`config.mk`:
```
export PLATFORM = ihp-sg13g2
export DESIGN_NAME = alu_issue_stage
export DESIGN_NICKNAME = d
export VERILOG_FILES = /design/src/rtl/alu_issue_stage.sv
export SDC_FILE = /design/constraint.sdc
export NUM_CORES = 1
export LEC_CHECK = 0
export BUFFER_PORTS_ARGS = -buffer_cell sg13g2_buf_2
export CAP_MARGIN = 20
export CORE_ASPECT_RATIO = 0.7
export CORE_MARGIN = 24
export CORE_UTILIZATION = 53
export CTS_BUF_LIST = sg13g2_buf_8
export DETAILED_ROUTE_END_ITERATION = 12
export PLACE_DENSITY = 0.83
export SLEW_MARGIN = 25
export SYNTH_ARGS = -nofsm -noshare
export SYNTH_HDL_FRONTEND = slang
export SYNTH_SLANG_ARGS = --single-unit
```
`constraint.sdc`:
```
create_clock -name i_clk -period 3.3 [get_ports i_clk]
set_clock_uncertainty 0.1 [all_clocks]
set_input_delay 0.165 -clock i_clk [delete_from_list [all_inputs] [get_ports i_clk]]
set_output_delay 0.165 -clock i_clk [all_outputs]
set_load 0.01 [all_outputs]
```
`src/rtl/alu_issue_stage.sv`:
```
// ID/EX issue stage: decodes the MIPS instruction leaving ID, forwards operands,
// and registers the {ope_sel, data_a, data_b} triple consumed by the ALU in EX.
module alu_issue_stage #(
  parameter int NB_DATA = 32,
  parameter int NB_OPE  = 4
) (
  input  logic               i_clk,
  input  logic               i_rst,
  input  logic               i_valid,
  input  logic               i_stall,
  input  logic               i_flush,
  input  logic [5:0]         i_opcode,
  input  logic [5:0]         i_funct,
  input  logic [4:0]         i_shamt,
  input  logic [15:0]        i_imm,
  input  logic [NB_DATA-1:0] i_pc,
  input  logic [NB_DATA-1:0] i_rs_data,
  input  logic [NB_DATA-1:0] i_rt_data,
  input  logic [1:0]         i_fwd_a_sel,
  input  logic [1:0]         i_fwd_b_sel,
  input  logic [NB_DATA-1:0] i_exmem_data,
  input  logic [NB_DATA-1:0] i_memwb_data,
  output logic [NB_OPE-1:0]  o_ope_sel,
  output logic [NB_DATA-1:0] o_data_a,
  output logic [NB_DATA-1:0] o_data_b,
  output logic               o_valid,
  output logic               o_illegal
);

  typedef enum logic [NB_OPE-1:0] {
    OP_AND = NB_OPE'(0),  OP_OR  = NB_OPE'(1),  OP_ADD = NB_OPE'(2),
    OP_XOR = NB_OPE'(3),  OP_SUB = NB_OPE'(6),  OP_SLT = NB_OPE'(7),
    OP_SLL = NB_OPE'(8),  OP_SRL = NB_OPE'(9),  OP_SRA = NB_OPE'(10),
    OP_NOR = NB_OPE'(12), OP_JAL = NB_OPE'(13), OP_LUI = NB_OPE'(14),
    OP_ILL = NB_OPE'(15)
  } ope_e;

  logic [NB_DATA-1:0] fwd_a, fwd_b, sext, zext, link_addr;
  ope_e               dec_ope;
  logic [NB_DATA-1:0] dec_a, dec_b;
  logic               dec_illegal;

  // Encodings 0 and 3 both select the register file read.
  always_comb begin
    case (i_fwd_a_sel)
      2'd1:    fwd_a = i_exmem_data;
      2'd2:    fwd_a = i_memwb_data;
      default: fwd_a = i_rs_data;
    endcase
    case (i_fwd_b_sel)
      2'd1:    fwd_b = i_exmem_data;
      2'd2:    fwd_b = i_memwb_data;
      default: fwd_b = i_rt_data;
    endcase
  end

  assign sext      = {{(NB_DATA-16){i_imm[15]}}, i_imm};
  assign zext      = {{(NB_DATA-16){1'b0}}, i_imm};
  assign link_addr = i_pc + NB_DATA'(8);

  always_comb begin
    // NOTE: every output gets a default first so no path through the case infers a latch.
    dec_ope     = OP_AND;
    dec_a       = '0;
    dec_b       = '0;
    dec_illegal = 1'b0;
    if (i_opcode == 6'h00) begin
      case (i_funct)
        6'h00, 6'h02, 6'h03: begin
          dec_ope = (i_funct == 6'h00) ? OP_SLL : (i_funct == 6'h02) ? OP_SRL : OP_SRA;
          dec_a   = {{(NB_DATA-5){1'b0}}, i_shamt};
          dec_b   = fwd_b;
        end
        6'h04, 6'h06, 6'h07: begin
          dec_ope = (i_funct == 6'h04) ? OP_SLL : (i_funct == 6'h06) ? OP_SRL : OP_SRA;
          dec_a   = {{(NB_DATA-5){1'b0}}, fwd_a[4:0]};
          dec_b   = fwd_b;
        end
        6'h21: begin dec_ope = OP_ADD; dec_a = fwd_a; dec_b = fwd_b; end
        6'h23: begin dec_ope = OP_SUB; dec_a = fwd_a; dec_b = fwd_b; end
        6'h24: begin dec_ope = OP_AND; dec_a = fwd_a; dec_b = fwd_b; end
        6'h25: begin dec_ope = OP_OR;  dec_a = fwd_a; dec_b = fwd_b; end
        6'h26: begin dec_ope = OP_XOR; dec_a = fwd_a; dec_b = fwd_b; end
        6'h27: begin dec_ope = OP_NOR; dec_a = fwd_a; dec_b = fwd_b; end
        6'h2A: begin dec_ope = OP_SLT; dec_a = fwd_a; dec_b = fwd_b; end
        6'h09: begin dec_ope = OP_JAL; dec_a = link_addr; end
        default: begin dec_ope = OP_ILL; dec_illegal = 1'b1; end
      endcase
    end else begin
      case (i_opcode)
        6'h08, 6'h09: begin dec_ope = OP_ADD; dec_a = fwd_a; dec_b = sext; end
        6'h0A:        begin dec_ope = OP_SLT; dec_a = fwd_a; dec_b = sext; end
        6'h0C:        begin dec_ope = OP_AND; dec_a = fwd_a; dec_b = zext; end
        6'h0D:        begin dec_ope = OP_OR;  dec_a = fwd_a; dec_b = zext; end
        6'h0E:        begin dec_ope = OP_XOR; dec_a = fwd_a; dec_b = zext; end
        6'h0F:        begin dec_ope = OP_LUI; dec_a = NB_DATA'(16); dec_b = zext; end
        6'h20, 6'h21, 6'h23, 6'h24, 6'h25, 6'h28, 6'h29, 6'h2B: begin
          dec_ope = OP_ADD; dec_a = fwd_a; dec_b = sext;
        end
        6'h04, 6'h05: begin dec_ope = OP_SUB; dec_a = fwd_a; dec_b = fwd_b; end
        6'h03:        begin dec_ope = OP_JAL; dec_a = link_addr; end
        6'h02:        dec_ope = OP_AND;
        default:      begin dec_ope = OP_ILL; dec_illegal = 1'b1; end
      endcase
    end
  end

  // Priority: reset > flush > stall > load; an invalid load is a bubble.
  always_ff @(posedge i_clk) begin
    // NOTE: non-blocking assignments so every register updates from pre-edge values.
    if (i_rst || i_flush || (!i_stall && !i_valid)) begin
      o_ope_sel <= OP_AND;
      o_data_a  <= '0;
      o_data_b  <= '0;
      o_valid   <= 1'b0;
      o_illegal <= 1'b0;
    end else if (!i_stall) begin
      o_ope_sel <= dec_ope;
      o_data_a  <= dec_a;
      o_data_b  <= dec_b;
      o_valid   <= 1'b1;
      o_illegal <= dec_illegal;
    end
  end

endmodule

```
---- Word level (Yosys, flattened, before mapping) ----
Cells that the tools add are included.
word-level totals
  register bits ........................... 70
  input bits .............................. 202
  output and inout port bits .............. 70
  word-level logic and storage cells ...... 79
cells by class
  add/subtract/negate cells ............... 1
  equal/unequal tests ..................... 36
  mux-type cells .......................... 18
  reductions and logical operators ........ 19
operator list
  kind                                                  count
  case mux 32 bit (3 select lines)                      2
  case mux 32 bit (2 select lines)                      2
  case mux 32 bit (4 select lines)                      1
  2-to-1 mux 32 bit                                     3
  equality test 6 bit (second input constant)           15
  equality test 6 x 4 -> 1 bit (second input constant)  8
  case mux 4 bit (10 select lines)                      1
  adder 32 x 4 -> 32 bit (second input constant)        1
  case mux 4 bit (8 select lines)                       1
  equality test 6 x 3 -> 1 bit (second input constant)  5
  equality test 6 x 2 -> 1 bit (second input constant)  4
  OR reduction 19 bit                                   1
  OR reduction 16 bit                                   1
  OR reduction 14 bit                                   1
  OR reduction 13 bit                                   1
  zero test 6 bit                                       2
  OR reduction 11 bit                                   1
  OR reduction 10 bit                                   1
  2-to-1 mux 2 bit                                      4
  OR reduction 7 bit                                    1
  OR reduction 3 bit                                    2
  equality test 2 x 1 -> 1 bit (second input constant)  2
  equality test 2 bit (second input constant)           2
  2-to-1 mux 4 bit                                      1
  6 further kinds                                       11

---- Logic depth before layout (Yosys ltp) ----
Gate-level depths: netlist (run 1).
  depth in word-level cells ............... 5
  gate-level depth with buffers ........... 9
  depth with buffers taken out ............ 6

---- Worst setup path after synthesis (run 1) ----
Ideal clock, no wire load.
  kind .................................... input -> register
  start point ............................. in i_funct[3]
  end point ............................... reg o_data_a[2]
  arrival ................................. 1.132 ns
  slack ................................... 1.929 ns
  cell stages on the path ................. 9
  path buffers ............................ 3
  cell sequence ........................... buf_4 -> nor2b_2 -> and3_1 -> buf_2 -> nand3b_1 -> a21oi_2 -> buf_8 -> a221oi_1 -> a221oi_1
on the way
  word-level cells in the longest chain between the ends .. 4
  elaborated cells between the ends (all ways) .. 19
  classes of those cells .................. eq/ne: 13; mux: 2; reduce/logical: 4
ends and longest elaborated chain
  element                                                                    line  source
  start: declaration                                                         13    input logic [5:0] i_funct,
  equality test 6 bit, or another cell as far along                          68    case (i_funct)
  OR reduction 7 bit (no line) / OR reduction 3 bit (equally long branches)  --
  case mux 32 bit (4 select lines) (*)                                       68
  2-to-1 mux 32 bit (*)                                                      67    if (i_opcode == 6'h00) begin
  end signal: assignment                                                     113   o_data_a <= '0;
  end signal: assignment                                                     119   o_data_a <= dec_a;
  end: declaration                                                           24    output logic [NB_DATA-1:0] o_data_a,
Every way passes the cells marked *; elsewhere a longest branch is shown, timed or not.
A chain may end at the register's enable or synchronous reset.

---- Worst setup path in the final report (run 1) ----
  start point ............................. in i_funct[2]
  end point ............................... reg o_data_a[28]
Same word-level chain as after synthesis.

==> results.py, run 1 <==
metrics = {
    "routing": {
        "routed_via_density": 5.91,
        "ant_nets": 0,
        "drtPass1Iterations": 5,
        "drt_iter0_drc": 521,
        "drc": 0,
        "vias": 7426,
        "wl_um": 36500,
        "wl_per_cell_um": 29.1,
    },
    "synth": {
        "yosys_warnings": 1,
        "synth.distinct_cells": 38,
        "yosys.area.top_type": "dfrbpq_1",
        "synthCells": 878,
        "yosysTopAreaCellShare": 0.289,
        "ys_seq_area_frac": 0.289,
        "synth-seq-cells": 70,
        "synthTopCellsByArea": "dfrbpq_1 29%, mux2_1 9.8%, a221oi_1 8.8%, nor2b_1 8.6%, nand2_1 6.4%",
        "netlist_area_um2": 11900,
        "avgSynthCellArea_um2": 13.5,
    },
    "worst_setup_path": {
        "crit_top_cell": "buf_1",
        "crit_buf_inv": 4,
        "worst_path_max_delay_cell": "buf_1",
        "cp_top_family": "buffers and inverters",
        "cp-start-kind": "input port",
        "crit_path_max_fanout": 8,
        "max_stage_delay_ps": 230,
        "crit_path_end_kind": "flop",
        "cp.required_ps": 3290,
        "path_cells": "buf_2 -> nor2_2 -> nand3_1 -> a221oi_1 -> or2_1 -> buf_1 -> buf_1 -> buf_1 -> a221oi_1 -> nor3_1",
        "crit_arrival_ps": 1750,
        "crit_type": "in2reg",
    },
    "timing": {
        "finalHoldViolations": 0,
        "maxSlewViolCount": 0,
        "fin_crit_sh": 0.536,
        "max_freq_mhz": 565,
        "worst_slew_pin_slew_ps": 334,
        "tns_ps": 0,
        "drv_fanout": 1,
        "relSlewSlack": 0.867,
        "post-route-min-period_ps": 1770,
        "rsz0062_at_grt": "false",
        "setup_viol": 0,
    },
    "power": {
        "swShare": 0.222,
        "leakagePower_nw": 494,
        "vdd_drop_max_uv": 2410,
        "p_int_mw": 1.78,
        "power_frac_comb": 0.202,
        "power_density_nw_per_um2": 152,
        "power_frac_clock": 0.278,
        "p_sw_uw": 509,
        "seq_power_share": 0.520,
        "power_mw": 2.29,
    },
    "placed_design": {
        "hpwl_um": 31500,
        "place_inst": 1229,
        "io_buffers": 271,
        "place_area_um2": 14600,
        "gp_congestion": 0.634,
    },
    "layout": {
        "num-fill-cells": 1112,
        "layout_common_cells": "272 x buf_2, 113 x nor2b_1, 104 x nand2_1",
        "layout.cells.most_common": "buf_2",
        "nNetsFinal": 1450,
        "area_growth_syn_to_layout_pct": 26.7,
        "stdcell_count": 1256,
        "post-route-util": 0.695,
        "diodes": 0,
        "drive_gt1_frac": 0.238,
        "fin_area_um2": 15000,
    },
    "clock_network": {
        "cts_tree": "done",
        "clockRootBuffer": "buf_8",
        "cts_buffer_depth": 2,
        "cts_resized": 0,
        "clkSinkCount": 70,
        "clkTransAtPathRegs_ps": 30,
        "cts_hold_buf": 0,
        "postCtsSetupBuffers": 0,
        "clock_latency_ps": 230,
        "htreeDepth": 4,
        "numCtsBuffers": 17,
    },
    "floorplan": {
        "die_w_um": 227,
        "dieArea_um2": 39300,
        "initial_utilization": 0.549,
        "coreArea_um2": 21600,
        "taps": 0,
        "dieHeight_um": 173,
        "io_pins": 272,
        "rows": 32,
    },
    "outcome": {
        "status": "finished with violations",
        "violations": "max-fanout violations",
    },
    "run": {
        "drv_cap": 0,
    },
    "global_routing": {
        "antenna_found_initial": 0,
        "grt_usage": 0.120,
        "grt-ovfl-total": 0,
        "grt_pass1_wl_um": 53900,
        "grt_max_degree": 17,
        "grt_pass1_vias": 7562,
    },
    "min_path": {
        "hold_class": "in2reg",
    },
}
[cells by family (layout without fill, tap and decap cells)]
| group | after synthesis | after routing | share of synthesized area |
|---|---|---|---|
| XOR/XNOR | 29 | 29 | 0.0355 |
| AND/OR/NAND/NOR | 356 | 356 | 0.263 |
| flip-flops | 70 | 70 | 0.289 |
| multiplexers | 65 | 65 | 0.0996 |
| AO/OA/AOI/OAI | 231 | 231 | 0.212 |
| buffers and inverters | 126 | 435 | 0.100 |
| other | 1 | 70 | 0.000612 |
[metrics by stage]
step	worst slack, ps	hold slack, ps
after floorplan	1930	195
final	1530	59.6
after global routing	1370	71.3
after detailed placement	1340	187
after global placement	1390	185
after CTS	1580	41.2
[sequential cells by signal, indices dropped and copies added (netlist names)]
| name | flops |
|---|---|
| o_data_a | 32 |
| o_data_b | 32 |
| o_valid | 1 |
| o_illegal | 1 |
| o_ope_sel | 4 |
[Yosys cell counts]
master / n
buf_2: 13
dlygate4sd2_1: 1
nand3b_1: 3
buf_1: 58
nor3_1: 54
nor4_1: 6
nand4_1: 6
a21oi_2: 1
or2_2: 2
buf_8: 15
xnor2_1: 14
tiehi: 1
or4_1: 1
nor2_1: 17
nor2b_1: 113
buf_16: 1
a21oi_1: 76
a221oi_1: 72
and4_1: 4
nor3_2: 1
mux2_2: 1
mux2_1: 64
and3_1: 4
nand3_1: 16
and2_1: 7
a21o_1: 5
nand2b_1: 9
o21ai_1: 76
nand2_1: 104
dfrbpq_1: 70
xor2_1: 15
or3_1: 2
nor2b_2: 2
a22oi_1: 1
inv_1: 35
buf_4: 3
or2_1: 2
nor2_2: 3
[layer usage]
| metal | vias up | routed length, um | global-route usage |
|---|---|---|---|
| Metal5 | - | 0 | 0 |
| Metal3 | 248 | 18100 | 0.215 |
| Metal1 | 3828 | - | - |
| Metal4 | 0 | 1490 | 0.00253 |
| Metal2 | 3350 | 16900 | 0.268 |
[power groups by stage]
stage | logic (mW) | clock network [mW] | registers, mW
3_3_place_gp | 0.442 | 0 | 1.20
3_5_place_dp | 0.451 | 0 | 1.20
4_1_cts | 0.453 | 0.646 | 1.19
5_1_grt | 0.505 | 0.679 | 1.19
6_report | 0.462 | 0.637 | 1.19
2_1_floorplan | 0.277 | 0 | 1.20
[final cells by class]
type | count | area (um^2) | share of cell area
Multi-Input combinational cell | 681 | 7230 | 0.482
Sequential cell | 70 | 3430 | 0.228
Timing Repair Buffer | 373 | 3200 | 0.213
Tie cell | 70 | 508 | 0.0338
Clock buffer | 17 | 401 | 0.0267
Inverter | 35 | 191 | 0.0127
Clock inverter | 10 | 54.4 | 0.00363
[worst reg2reg max path: stages, from the launching register on]
cell and delay, ps:
dfrbpq_1 190, nand2b_1 80, and4_1 160
[worst paths after layout]
| check | start | end | slack [ps] | cells after the start |
|---|---|---|---|---|
| setup / recovery | i_funct[2] | o_data_a[28] | 1530 | 10 |
| hold / removal | i_stall | o_ope_sel[2] | 60 | 3 |
| setup reg to reg | o_ope_sel[3] | o_ope_sel[3] | 2650 | 2 |
| hold reg to reg | o_valid | o_valid | 190 | 2 |
No activity file was read; power rests on OpenSTA's default activity.
==> inputs of run 2 (changes only) <==
- CORE_UTILIZATION: 53 -> 48
- PLACE_DENSITY: 0.83 -> 0.8
- clock period: 3.3 -> 1.5 ns (I/O delays scaled with it)
==> results.py, run 2 (synthesis gave the netlist of run 1 again) <==
metrics = {
    "outcome": {
        "status": "finished with violations",
        "violations": "max-fanout violations",
    },
    "floorplan": {
        "dieHeight_um": 179,
        "io_pins": 272,
        "taps": 0,
        "dieArea_um2": 42300,
        "coreArea_um2": 24100,
        "rows": 34,
        "initial_utilization": 0.491,
        "die_w_um": 236,
    },
    "layout": {
        "layout.cells.most_common": "buf_2",
        "post-route-util": 0.652,
        "diodes": 0,
        "nNetsFinal": 1507,
        "fin_area_um2": 15700,
        "top_regs": "o_data_a x32, o_data_b x32, o_ope_sel x4",
        "multi_input_area_um2": 7230,
        "seqCellArea_um2": 3430,
        "drive_gt1_frac": 0.251,
        "layout_common_cells": "294 x buf_2, 113 x nor2b_1, 112 x buf_1",
        "area_growth_syn_to_layout_pct": 32.7,
        "num-fill-cells": 1300,
    },
    "timing": {
        "relSlewSlack": 0.853,
        "setup_viol": 0,
        "max_freq_mhz": 685,
        "drv_fanout": 1,
        "tns_ps": 0,
        "rsz0062_at_grt": "false",
        "holdWs_ps": 25.5,
        "fin_crit_sh": 0.974,
        "finalHoldViolations": 0,
        "maxSlewViolCount": 0,
        "post-route-min-period_ps": 1460,
        "worst_slew_pin_slew_ps": 368,
    },
    "routing": {
        "drc": 0,
        "drtPass1Iterations": 5,
        "routed_via_density": 6.01,
        "wl_per_cell_um": 29.9,
        "drt_iter0_drc": 572,
        "wl_um": 39300,
        "ant_nets": 0,
        "vias": 7886,
    },
    "clock_network": {
        "htreeDepth": 4,
        "cts_tree": "done",
        "clkTransAtPathRegs_ps": 30,
        "cts_buffer_depth": 2,
        "clock_latency_ps": 230,
        "numCtsBuffers": 17,
        "clockRootBuffer": "buf_8",
        "clkSinkCount": 70,
    },
    "power": {
        "vdd_drop_max_uv": 4940,
        "leakagePower_nw": 614,
        "power_density_nw_per_um2": 328,
    },
    "worst_setup_path": {
        "crit_top_cell": "dlygate4sd3_1",
        "crit_arrival_ps": 1480,
        "crit_path_max_fanout": 3,
        "crit_path_end_kind": "flop",
        "cp.required_ps": 1520,
        "max_stage_delay_ps": 400,
        "worst_path_max_delay_cell": "dlygate4sd3_1",
        "cp-start-kind": "input port",
        "crit_type": "in2reg",
        "path_cells": "dlygate4sd3_1 -> buf_2 -> nor2_2 -> dlygate4sd3_1 -> nand3_1 -> dlygate4sd3_1 -> nand2b_1",
    },
    "global_routing": {
        "grt-ovfl-total": 0,
        "grt_usage": 0.121,
        "antenna_found_initial": 0,
        "grt_max_degree": 17,
        "grt_pass1_wl_um": 57500,
        "grt_pass1_vias": 8008,
    },
    "placed_design": {
        "io_buffers": 271,
        "place_area_um2": 15000,
        "hpwl_um": 33500,
        "gp_congestion": 0.606,
    },
    "run": {
        "drv_cap": 0,
    },
    "min_path": {
        "hold_class": "in2reg",
    },
}
run 2: worst max-delay path, delay by kind of cell:
kind	cells	cell delay, ps
and+or+nand+nor	3	180
buffers and inverters	4	1220
run 2: cell type report:
cell class,instances,share of cell area
clock buffer,17,0.0255
clock inverter,10,0.00346
inverter,35,0.0121
multi-input combinational,681,0.460
sequential,70,0.218
tie,70,0.0323
timing repair buffer,430,0.249
run 2: stage by stage:
stage,instances,total power [mW],setup slack [ps]
final,1313,5.16,39.5
after global placement,1270,3.66,28.1
after floorplan,947,3.25,219
after detailed placement,1270,3.69,-22.4
after CTS,1313,5.15,26.7
after global routing,1313,5.35,5.44
run 2: report_power, final:
group | internal [mW] | switching [mW]
sequential | 2.59 | 0.0182
combinational | 0.527 | 0.576
clock | 0.845 | 0.597
total | 3.97 | 1.19
run 2: final timing paths:
check	slack (ps)	to	cells past startpoint	from
max	40	o_ope_sel[2]	7	i_flush
min	30	o_data_a[0]	3	i_shamt[0]
max reg2reg	590	o_ope_sel[2]	3	o_ope_sel[2]
min reg2reg	200	o_data_a[22]	2	o_data_a[22]
run 2: routing by layer:
metal   vias up  wire, um  track usage
Metal5        -         0            0
Metal4        0      2130      0.00485
Metal3      342     18500        0.204
Metal2     3605     18700        0.283
Metal1     3939         -            -
run 2: what timing repair did:
action / 4_1_cts / 5_1_grt
hold buffers: 16 / 0
setup endpoints to repair: 0 / 1
setup buffers: 0 / 0
hold endpoints to repair: 14 / 0
resized for setup: 0 / 1
